===== src/rtl/stream_mux.sv =====
// rtl/stream_mux.sv - N-to-1 stream multiplexer with fixed or round-robin select and one output register stage
// Optional transfer counter on output xfer_count is built when STREAM_MUX_XFER_CNT_EN is defined.
module stream_mux #(
  parameter int WIDTH  = 8,
  parameter int NUM_IN = 4,
  parameter int SEL_W  = 2
) (
  input  logic                      CLK,
  input  logic                      RESET_N,
  input  logic [NUM_IN*WIDTH-1:0]   in_data,
  input  logic [NUM_IN-1:0]         in_valid,
  output logic [NUM_IN-1:0]         in_ready,
  input  logic [SEL_W-1:0]          sel,
  input  logic                      mode,
  output logic [WIDTH-1:0]          out_data,
  output logic                      out_valid,
  input  logic                      out_ready,
  output logic [SEL_W-1:0]          out_chan
`ifdef STREAM_MUX_XFER_CNT_EN
  ,
  output logic [15:0]               xfer_count
`endif
);

  logic [SEL_W-1:0] rr_ptr;
  logic [SEL_W-1:0] grant_idx;
  logic [SEL_W-1:0] cand;
  logic [SEL_W:0]   sum;
  logic [SEL_W-1:0] next_ptr;
  logic [WIDTH-1:0] sel_data;
  logic             any_grant;
  logic             can_load;
  logic             ld;

  always_comb begin
    any_grant = 1'b0;
    grant_idx = '0;
    cand      = '0;
    sum       = '0;
    if (!mode) begin
      for (int i = 0; i < NUM_IN; i++) begin
        if (sel == SEL_W'(i)) begin
          grant_idx = SEL_W'(i);
          any_grant = in_valid[i];
        end
      end
    end else begin
      // Walk offsets high to low so the channel closest to rr_ptr wins last.
      for (int k = NUM_IN - 1; k >= 0; k--) begin
        sum = {1'b0, rr_ptr} + (SEL_W+1)'(k);
        if (sum >= (SEL_W+1)'(NUM_IN)) sum = sum - (SEL_W+1)'(NUM_IN);
        cand = sum[SEL_W-1:0];
        if (in_valid[cand]) begin
          any_grant = 1'b1;
          grant_idx = cand;
        end
      end
    end
  end

  always_comb begin
    sel_data = '0;
    for (int i = 0; i < NUM_IN; i++) begin
      if (grant_idx == SEL_W'(i)) sel_data = in_data[i*WIDTH +: WIDTH];
    end
  end

  assign can_load = !out_valid || out_ready;
  assign ld       = can_load && any_grant;
  assign in_ready = (RESET_N && ld) ? (NUM_IN'(1) << grant_idx) : '0;
  assign next_ptr = (grant_idx == SEL_W'(NUM_IN - 1)) ? '0 : grant_idx + SEL_W'(1);

  always_ff @(posedge CLK or negedge RESET_N) begin
    if (!RESET_N) begin
      out_valid <= 1'b0;
      out_data  <= '0;
      out_chan  <= '0;
      rr_ptr    <= '0;
    end else begin
      if (ld) begin
        out_valid <= 1'b1;
        out_data  <= sel_data;
        out_chan  <= grant_idx;
        if (mode) rr_ptr <= next_ptr;
      end else if (out_ready) begin
        out_valid <= 1'b0;
      end
    end
  end

`ifdef STREAM_MUX_XFER_CNT_EN
  always_ff @(posedge CLK or negedge RESET_N) begin
    if (!RESET_N) begin
      xfer_count <= '0;
    end else if (out_valid && out_ready && xfer_count != 16'hFFFF) begin
      xfer_count <= xfer_count + 16'd1;
    end
  end
`endif

endmodule


===== config.mk =====
export PLATFORM = ihp-sg13g2
export DESIGN_NAME = stream_mux
export DESIGN_NICKNAME = d
export VERILOG_FILES = /design/src/rtl/stream_mux.sv
export SDC_FILE = /design/constraint.sdc
export NUM_CORES = 1
export LEC_CHECK = 0
export BUFFER_PORTS_ARGS = -buffer_cell sg13g2_buf_2
export CORE_AREA = 22 22 85 88
export DETAILED_ROUTE_END_ITERATION = 7
export DIE_AREA = 0 0 107 110
export GPL_TIMING_DRIVEN = 0
export PLACE_DENSITY = 0.77
export SYNTH_ARGS = -nofsm -noshare
export SYNTH_HDL_FRONTEND = slang
export SYNTH_SLANG_ARGS = --single-unit

===== constraint.sdc =====
create_clock -name CLK -period 3.5 [get_ports CLK]
set_clock_uncertainty 0.05 [all_clocks]
set_input_delay 0.7 -clock CLK [delete_from_list [all_inputs] [get_ports CLK]]
set_output_delay 0.7 -clock CLK [all_outputs]
set_load 0.01 [all_outputs]

**After elaboration in Yosys (flattened, before gate mapping)**

Cells that the tools add are included.
W data, S select, Z words.

- Flip-flop bits (word level): 13

- Add/sub/neg operators: 8
- $lt $le $gt $ge: 8
- Equality and inequality tests: 6
- Shift operators: 1
- Multiplexer cells: 41
- Reductions and logical operators: 8

Operators with widths:

| cell | count |
|---|---|
| $mux W2 | 16 |
| $mux W8 | 4 |
| $mux W1 | 16 |
| $lt A2 B3 Y1 const B | 4 |
| $ge A3 B3 Y1 const B | 3 |
| $bmux W1 S2 | 4 |
| $eq A2 B2 Y1 const B | 4 |
| $sub A2 B1 Y2 const B | 4 |
| $add A2 B2 Y3 const B | 2 |
| $eq A2 B1 Y1 const B | 2 |
| $logic_not A2 Y1 | 2 |
| $mux W4 | 1 |
| $shl A1 B2 Y4 const A | 1 |
| $add A2 B1 Y3 const B | 1 |
| $ge A2 B3 Y1 const B | 1 |
| $add A2 B1 Y2 const B | 1 |
| $logic_and A1 B1 Y1 | 2 |
| $reduce_and A2 Y1 | 1 |
| $reduce_bool A2 Y1 | 1 |
| $logic_not A1 Y1 | 1 |
| $logic_or A1 B1 Y1 | 1 |

**Logic depth before layout (Yosys ltp)**

Gate-level depths: netlist (run 1).

- Word-level depth: 16
- Depth in mapped cells: 7
- Mapped depth without buffers: 6

**Least setup slack after synthesis (run 1)**

OpenSTA, ideal clock, no wires.

- Path type: input -> output
- From: in in_valid[1]
- To: out in_ready[0]
- Arrival: 1.596 ns
- Required time: 2.750 ns
- Path slack: 1.154 ns
- Cell stages on the path: 7
- Buffers on the path: 1
- Path through: nand2b_1 o21ai_1 o21ai_1 o21ai_1 buf_8 inv_1 nor3_1

- Longest elaborated chain between the ends: 10

Ends and longest elaborated chain:

| what | RTL line | source |
|---|---|---|
| from (decl) | 11 | `input logic [NUM_IN-1:0] in_valid,` |
| $bmux W1 S2 | 53 | `if (in_valid[cand]) begin` |
| $mux W1 (implied by the code) | 53 |  |
| $mux W1 (4 in a row) | 53 |  |
| $mux W1 | 40 | `if (!mode) begin` |
| $logic_and A1 B1 Y1 | 69 | `assign ld = can_load && any_grant;` |
| $logic_and A1 B1 Y1 | 70 | `assign in_ready = (RESET_N && ld) ? (NUM_IN'(1) << grant_idx) : '0;` |
| $mux W4 (*) | 70 |  |
| to (decl) | 12 | `output logic [NUM_IN-1:0] in_ready,` |

Mark *: on every way between the ends. The rest lies on a longest branch, timed or not. The select of a mux whose other input is x is not followed.

**Final worst setup path (run 1)**

- From: in in_valid[0]
- To: out in_ready[0]

The elaborated chain is that of the path after synthesis.

==> impl_metrics.ini, run 1 <==
[timing]
holdWs_ns = 0.279
slew_headroom = 0.864
slew_violations = 0
max_freq_ghz = 0.350
finalSetupViolations = 0
drv_fanout = 0
worst_pin_slew_ns = 0.342
fin_ws_ns = 0.643
setup-tns-final_ns = 0
min_period_ns = 2.86
rsz0062_at_grt = no
hold_violations = 0
min_period_over_period = 0.816

[logic_synthesis]
synthSimpleGateAreaFrac = 0.168
synth_area_sq_mm = 0.00161
synth_fp_nets = 120
synth-compound-area-share = 0.0710
netlist_instances = 78
ys_types = 25
synth.avg_cell_area_sq_um = 20.6
synth_xor_area_frac = 0.00902
synth-main-ff-cell = dfrbpq_1
yosys_warnings = 1
synth-seq-area-share = 0.396
synth_comb_area_leader = multiplexers
ys_seq_elements = 13
synthMuxAreaShare = 0.313

[placed_design]
place_ws_ns = 0.641
io_buffers = 56
dpl.hpwl_microns = 3670
dpl_cell_area_sq_mm = 0.00215
placed_cells = 139
place_congestion = 0.546

[hold_path]
worstHoldStart = out_chan[0]
min_path_cells = 1
min_path_type = reg2reg
holdPathEnd = out_chan[0]

[global_route]
grt_pass1_wl_microns = 6110
grt_max_degree = 9
grt_pass1_vias = 879
antenna_found_initial = 0
grtUsageTotal = 0.0496
grt_overflow_total = 0

[floorplanning]
io_pins = 57
initial_utilization = 0.398
design.core.area_sq_mm = 0.00404
nWellTaps = 0
rows = 17
dieArea_sq_mm = 0.0118
die_w_microns = 107
dieHeight_microns = 110

[routing]
drtIter0Drc = 71
vias_per_cell = 5.64
firstDrtPassIters = 4
routedWlPerCell_microns = 29.6
drt_wl_total_microns = 4230
drc = 0
vias = 807
ant_nets = 0

[critical_path]
crit_fanout = 8
critPathRequiredTime_ns = 2.75
worstPathArrival_ns = 2.11
regToRegSetupSlack_ns = 1.67
rr_startpoint = rr_ptr[1]
r2r_cells = 8
path_class = in2out
r2r_end = out_data[6]
cp-start-kind = input port
endpoint_kind = output port

[final_layout]
fin_area_sq_mm = 0.00219
antenna_cells = 0
stdcell_count = 143
drive_gt1_frac = 0.455
syn2layout_area_growth_pct = 35.9
nets = 186
finish.utilization = 0.541

[cts]
cts-htree-levels = 1
cts-hold-fix-buffers = 0
cts.repair.resized = 0
clk_latency_ns = 0.18
cts_setup_buffers = 0
cts_buffers = 3
root_buffer = buf_2
cts.path.max_buffers = 2
clock_sinks = 13
cts_tree = done
path_clk_slew_ns = 0.07

[job]
drv_cap = 0

[power_and_ir_drop]
cellLeakagePower_nw = 125
ir_drop_mv = 1.53
finalPower_uw = 524
p_per_area_mw_per_mm2 = 240

[outcome]
status = completed
sequential cells by signal, indices dropped and copies added (netlist names):
register and cells:
out_chan 2, rr_ptr 2, out_valid 1, out_data 8
placed cells by master (no fill, tap or decap), types with 3 or more instances in the layout:
| cell | instances |
|---|---|
| o21ai_1 | 4 |
| nor3_1 | 3 |
| inv_1 | 4 |
| mux2_1 | 11 |
| mux4_1 | 8 |
| nand2_1 | 3 |
| buf_1 | 5 |
| nand2b_1 | 6 |
| a21oi_1 | 4 |
| buf_2 | 59 |
| dfrbpq_1 | 13 |
| nor2_1 | 5 |
power breakdown:
| part | total (mW) | switching (mW) | internal, mW |
|---|---|---|---|
| clock | 0.0484 | 0.0302 | 0.0181 |
| combinational | 0.192 | 0.0765 | 0.115 |
| sequential | 0.284 | 0.0201 | 0.264 |
layer usage:
layer / up-vias / wire [microns] / track usage
Metal1: 441 / - / -
Metal4: 0 / 76 / 0
Metal3: 15 / 2010 / 0.0780
Metal2: 351 / 2140 / 0.125
Metal5: - / 0 / 0
final cells by class:
type                    instances  area (sq um)
multi-input cells              59           904
repair buffers                 61           544
fillers                       255          1850
clock buffers                   3          27.2
plain buffers                   3          52.6
inverters                       3          16.3
flip-flops and latches         13           637
clock inverters                 1          5.44
cells by family after synthesis:
group           Yosys count
simple gates             28
xor+xnor                  1
buf+inv                   6
flops                    13
compound gates           11
mux                      19
critical path: stages:
cell     delay [ns]
buf_2          0.09
nand2_1        0.09
a21oi_1        0.12
o21ai_1        0.09
o21ai_1        0.30
buf_8          0.17
buf_1          0.21
inv_1          0.11
nor3_1         0.12
buf_2          0.11
cell usage after synthesis, types with 2 or more instances:
master	instances	area, sq um
dfrbpq_1	13	637
mux2_1	11	200
mux4_1	8	305
nand2b_1	6	54.4
nor2_1	5	36.3
a21oi_1	4	36.3
o21ai_1	4	36.3
inv_1	3	16.3
nand2_1	3	21.8
nor3_1	3	27.2
buf_4	2	29.0
nor2b_1	2	18.1
or2_1	2	18.1
how the worst max path moves through the flow:
stage / from / endpoint / cells after the start
floorplan: in_valid[1] / in_ready[0] / 7
global placement: in_valid[1] / in_ready[0] / 9
detailed placement: in_valid[0] / in_ready[0] / 10
CTS: in_valid[0] / in_ready[0] / 10
global route: in_valid[0] / in_ready[0] / 10
finish: in_valid[0] / in_ready[0] / 10
Power figures use the tool's default switching activity.
==> run 2, diff against run 1 <==
==> config.mk (replaced) <==
export PLATFORM = ihp-sg13g2
export DESIGN_NAME = stream_mux
export DESIGN_NICKNAME = d
export VERILOG_FILES = /design/src/rtl/stream_mux.sv
export SDC_FILE = /design/constraint.sdc
export NUM_CORES = 1
export LEC_CHECK = 0
export ABC_AREA = 1
export BUFFER_PORTS_ARGS = -buffer_cell sg13g2_buf_2
export CORE_MARGIN = 22
export CORE_UTILIZATION = 49
export DETAILED_ROUTE_END_ITERATION = 7
export GPL_TIMING_DRIVEN = 0
export PLACE_DENSITY = 0.84
export SYNTH_ARGS = -nofsm -noshare
export SYNTH_HDL_FRONTEND = slang
export SYNTH_SLANG_ARGS = --single-unit
==> constraint.sdc (replaced) <==
create_clock -name CLK -period 2.7 [get_ports CLK]
set_clock_uncertainty 0.05 [all_clocks]
set_input_delay 0.54 -clock CLK [delete_from_list [all_inputs] [get_ports CLK]]
set_output_delay 0.54 -clock CLK [all_outputs]
set_load 0.01 [all_outputs]
==> impl_metrics.ini, run 2 <==
[floorplanning]
initial_utilization = 0.498
dieArea_sq_mm = 0.0119
dieHeight_microns = 109
io_pins = 57
nWellTaps = 0
design.core.area_sq_mm = 0.00416
die_w_microns = 109
rows = 17

[critical_path]
cp_slowest_cell = buf_1
slowest_delay_ns = 0.22
endpoint_kind = output port
crit_fanout = 8
crit_path_frequent_cell = buf_1
r2r_end = out_data[6]
path_cells = buf_8, buf_1, nand2_1, nand2_2, inv_2, nand2_2, nor4_1, nor2_1, buf_1, buf_1, nand2_1, nor2_1, buf_2
cp-start-kind = register
r2r_cells = 18
regToRegSetupSlack_ns = 0.81
worstPathArrival_ns = 1.70
rr_startpoint = rr_ptr[0]
critPathRequiredTime_ns = 2.11
critPathTopFamily = buffers and inverters
path_class = reg2out
critPathBufInv = 6

[hold_path]
min_path_cells = 2
worstHoldStart = out_chan[1]
min_path_type = reg2reg
holdPathEnd = out_chan[1]

[cts]
cts.path.max_buffers = 2
clock_sinks = 13
cts_setup_buffers = 0
cts-hold-fix-buffers = 0
cts_tree = done
path_clk_slew_ns = 0.07
cts_buffers = 3
cts.repair.resized = 0
cts-htree-levels = 1
root_buffer = buf_2
clk_latency_ns = 0.17

[global_route]
grt_max_degree = 9
grtUsageTotal = 0.0641
grt_pass1_wl_microns = 8650
grt_overflow_total = 0
grt_pass1_vias = 1304
antenna_found_initial = 0

[timing]
finalSetupViolations = 0
worst_pin_slew_ns = 0.250
min_period_ns = 2.29
setup-tns-final_ns = 0
max_freq_ghz = 0.437
slew_violations = 0
min_period_over_period = 0.847
slew_headroom = 0.900
rsz0062_at_grt = no
drv_fanout = 0
hold_violations = 0

[logic_synthesis]
synth_top_area_frac = 0.307
post-synth-top-area-cell = dfrbpq_1
ys_seq_elements = 13
synth_fp_nets = 216
synth.avg_cell_area_sq_um = 11.9
ys_types = 23
synth-seq-area-share = 0.307
post-synth-top-count-cell = nand3_1
synthTopCellsByCount = nand3_1, nor2_1, nand2_1, nor2b_1, nand4_1
netlist_instances = 174
synth_area_sq_mm = 0.00207
synth-main-ff-cell = dfrbpq_1
ys_top_cells_by_area = dfrbpq_1, nand3_1, nor2_1, nand4_1, nand2_1
yosys_warnings = 1

[routing]
wl_metal4_microns = 90
routedWlPerCell_microns = 22.6
dr_wl_metal3_microns = 2500
drtIter0Drc = 89
vias = 1328
vias_per_cell = 5.44
drc = 0
ant_nets = 0
firstDrtPassIters = 4
drt_wl_total_microns = 5520
metal2_length_microns = 2930

[final_layout]
layout_common_cells = buf_2, nand3_1, nor2_1
regMostFlops = out_data
final_common_cell = buf_2
largest_reg_flops = 8
nets = 287
regArea_sq_um = 637
drive_gt1_frac = 0.336
stdcell_count = 244
multi_input_area_sq_mm = 0.00125
antenna_cells = 0
finish.utilization = 0.645
syn2layout_area_growth_pct = 29.6
largestRegisters = out_data x8, out_chan x2, rr_ptr x2
fillers = 248

[placed_design]
io_buffers = 56
place_congestion = 0.588
dpl.hpwl_microns = 4770
placed_cells = 240

[power_and_ir_drop]
cellLeakagePower_nw = 103
ir_drop_mv = 4.10
finalPower_mw = 1.07
p_per_area_mw_per_mm2 = 399

[outcome]
status = completed

[job]
drv_cap = 0
## run 2: kinds of logic (layout without fill, tap and decap cells)
group	Yosys count	count (layout)	share of synthesized area
buf+inv	23	93	0.0919
flops	13	13	0.307
compound gates	11	11	0.0507
simple gates	125	125	0.536
xor+xnor	2	2	0.0140
## run 2: how the worst max path moves through the flow
| stage | from | endpoint | slack, ns | cells after the start |
|---|---|---|---|---|
| finish | rr_ptr[0] | in_ready[1] | 0.41 | 13 |
| global route | rr_ptr[0] | in_ready[1] | 0.25 | 13 |
| CTS | rr_ptr[0] | in_ready[1] | 0.41 | 13 |
| detailed placement | in_valid[3] | in_ready[0] | 0.53 | 14 |
| global placement | in_valid[3] | in_ready[0] | 0.58 | 14 |
| floorplan | in_valid[3] | in_ready[0] | 0.82 | 12 |
## run 2: per-layer routing
metal | global-route usage | share of wire
Metal3 | 0.0955 | 0.45
Metal5 | 0 | 0
Metal4 | 0.000404 | 0.016
Metal2 | 0.171 | 0.53
## run 2: final cells by class
cell class	instances	share of cell area
clock inverter	1	0.00203
sequential	13	0.237
clock buffer	3	0.0101
buffer	9	0.0371
timing repair buffer	66	0.216
inverter	14	0.0338
multi-input combinational	138	0.464
## run 2: per-stage QoR
stage	area, sq um	hold slack (ns)	worst slack, ns
final	2690	0.263	0.414
after global placement	2580	0.243	0.583
after CTS	2690	0.268	0.408
after detailed placement	2650	0.245	0.533
after global routing	2690	0.285	0.250
after floorplan	2070	0.256	0.818
## run 2: tightest hold or removal path, cell delays in order (launching register included)
cell      delay (ns)
dfrbpq_1        0.20
nor2_1          0.06
a21oi_1         0.03
## run 2: where the power goes
group | internal (mW) | total [mW] | switching, mW
Clock | 0.0235 | 0.0619 | 0.0384
Sequential | 0.379 | 0.412 | 0.0327
Combinational | 0.266 | 0.600 | 0.334
Total | 0.668 | 1.07 | 0.405
==> run 3, diff against run 2 <==
--- a/config.mk
+++ b/config.mk
@@ -8,10 +8,10 @@
 export ABC_AREA = 1
 export BUFFER_PORTS_ARGS = -buffer_cell sg13g2_buf_2
 export CORE_MARGIN = 22
-export CORE_UTILIZATION = 49
+export CORE_UTILIZATION = 45
 export DETAILED_ROUTE_END_ITERATION = 7
 export GPL_TIMING_DRIVEN = 0
-export PLACE_DENSITY = 0.84
+export PLACE_DENSITY = 0.81
 export SYNTH_ARGS = -nofsm -noshare
 export SYNTH_HDL_FRONTEND = slang
 export SYNTH_SLANG_ARGS = --single-unit
==> constraint.sdc (replaced) <==
create_clock -name CLK -period 2.05 [get_ports CLK]
set_clock_uncertainty 0.05 [all_clocks]
set_input_delay 0.41 -clock CLK [delete_from_list [all_inputs] [get_ports CLK]]
set_output_delay 0.41 -clock CLK [all_outputs]
set_load 0.01 [all_outputs]
==> impl_metrics.ini, run 3 (synthesis gave the netlist of run 2 again) <==
[critical_path]
slowest_delay_ns = 0.21
crit_path_frequent_cell = nand2_2
r2r_cells = 18
worstPathArrival_ns = 1.43
crit_fanout = 8
path_class = reg2out
r2r_end = out_data[2]
cp_slowest_cell = dfrbpq_2
endpoint_kind = output port
cp-start-kind = register
rr_startpoint = rr_ptr[0]
regToRegSetupSlack_ns = 0.32
critPathRequiredTime_ns = 1.59
path_cells = buf_8, buf_8, inv_8, nand2_2, nand2_2, nand2_2, nand3_1, nand3_1, nand3_1, buf_4, nand2_2, nand2_2, nor2_1, buf_2

[power_and_ir_drop]
cellLeakagePower_nw = 109
ir_drop_mv = 6.42
share_comb_of_total_power = 0.574
share_seq_of_total_power = 0.370
p_sw_frac = 0.373
p_switching_uw = 545
p_int_uw = 918
p_per_area_mw_per_mm2 = 529
clkPwrFrac = 0.056

[outcome]
status = completed

[routing]
drt_wl_total_microns = 5760
wl_metal4_microns = 107
vias_per_cell = 5.31
drtIter0Drc = 62
drc = 0
firstDrtPassIters = 4
dr_wl_metal3_microns = 2650
routedWlPerCell_microns = 22.9
vias = 1333
ant_nets = 0
metal2_length_microns = 3000

[cts]
cts_tree = done
cts-hold-fix-buffers = 0
clock_sinks = 13
cts_buffers = 3
cts-htree-levels = 1
path_clk_slew_ns = 0.08
clk_latency_ns = 0.17
cts.path.max_buffers = 2
root_buffer = buf_2

[floorplanning]
initial_utilization = 0.477
die_w_microns = 112
design.core.area_sq_mm = 0.00435
rows = 17
dieHeight_microns = 112
nWellTaps = 0
dieArea_sq_mm = 0.0125
io_pins = 57

[final_layout]
drive_gt1_frac = 0.347
fillers = 269
layout_common_cells = buf_2, nand3_1, nor2_1
largestRegisters = out_data x8, out_chan x2, rr_ptr x2
syn2layout_area_growth_pct = 33.3
regMostFlops = out_data
largest_reg_flops = 8
nets = 294
final_common_cell = buf_2
antenna_cells = 0

[global_route]
grt_pass1_wl_microns = 8660
grt_max_degree = 9
grt_pass1_vias = 1389
grt_overflow_total = 0
antenna_found_initial = 0
grtUsageTotal = 0.0625

[timing]
setup-tns-final_ns = 0
rsz0062_at_grt = no
fin_ws_ns = 0.161
max_freq_ghz = 0.529
slew_headroom = 0.907
slew_violations = 0
drv_fanout = 0
holdWs_ns = 0.268
finalSetupViolations = 0
worst_pin_slew_ns = 0.234
hold_violations = 0
min_period_ns = 1.89
min_period_over_period = 0.921

[placed_design]
place_ws_ns = 0.101
dpl.hpwl_microns = 4930
io_buffers = 56
place_congestion = 0.575

[hold_path]
holdPathEnd = out_chan[1]
min_path_cells = 2
worstHoldStart = out_chan[1]
min_path_type = reg2reg

[job]
drv_cap = 0
-- run 3: cell count changes in the layout (fill, tap and decap cells not counted), sizes merged --
| cell | before | now |
|---|---|---|
| buf | 78 | 85 |
-- run 3: area by class of cell --
type	instances	area, sq um	area share
multi-input combinational	138	1250	0.453
clock buffer	3	27.2	0.00984
sequential	13	639	0.231
clock inverter	1	5.44	0.00197
buffer	9	99.8	0.0361
inverter	14	90.7	0.0328
timing repair buffer	73	650	0.235
-- run 3: what timing repair did --
item	in CTS	in global routing
gates resized for setup	3	4
endpoints found under the setup margin	4	4
gates cloned	0	0
pin swaps	0	2
setup buffers	0	7
-- run 3: how the worst max path moves through the flow --
stage                 from     endpoint  cells past startpoint
2_1_floorplan  in_valid[3]  in_ready[0]                     12
5_1_grt          rr_ptr[0]  in_ready[1]                     14
6_report         rr_ptr[0]  in_ready[0]                     14
3_3_place_gp   in_valid[3]  in_ready[0]                     14
3_5_place_dp     rr_ptr[0]  in_ready[0]                     13
4_1_cts          rr_ptr[0]  in_ready[2]                     16
-- run 3: stage by stage --
step                      std cells  cell area (sq um)  total power, mW  utilization
after floorplan                 174               2070             1.08            -
after global placement          230               2580             1.29        0.594
after CTS                       244               2690             1.42        0.620
final                           251               2770             1.46        0.636
after detailed placement        240               2650             1.34        0.610
after global routing            251               2770             1.57        0.636
-- run 3: critical path, delay by kind of cell (launching register included) --
kind	cells	cell delay (ns)
buffers and inverters	5	0.39
flip-flops	1	0.21
AND/OR/NAND/NOR	9	0.64
-- run 3: power groups by stage --
stage               sequential [mW]  combinational [mW]  clock, mW
global route                  0.549               0.931     0.0925
detailed placement            0.546               0.791          0
floorplan                     0.563               0.514          0
CTS                           0.540               0.798     0.0855
finish                        0.541               0.839     0.0821
global placement              0.545               0.747          0
-- run 3: layer usage --
metal	track usage	up-vias	part of all wire
Metal5	0	-	0
Metal4	0	0	0.019
Metal3	0.102	23	0.46
Metal2	0.155	571	0.52
Metal1	-	739	-
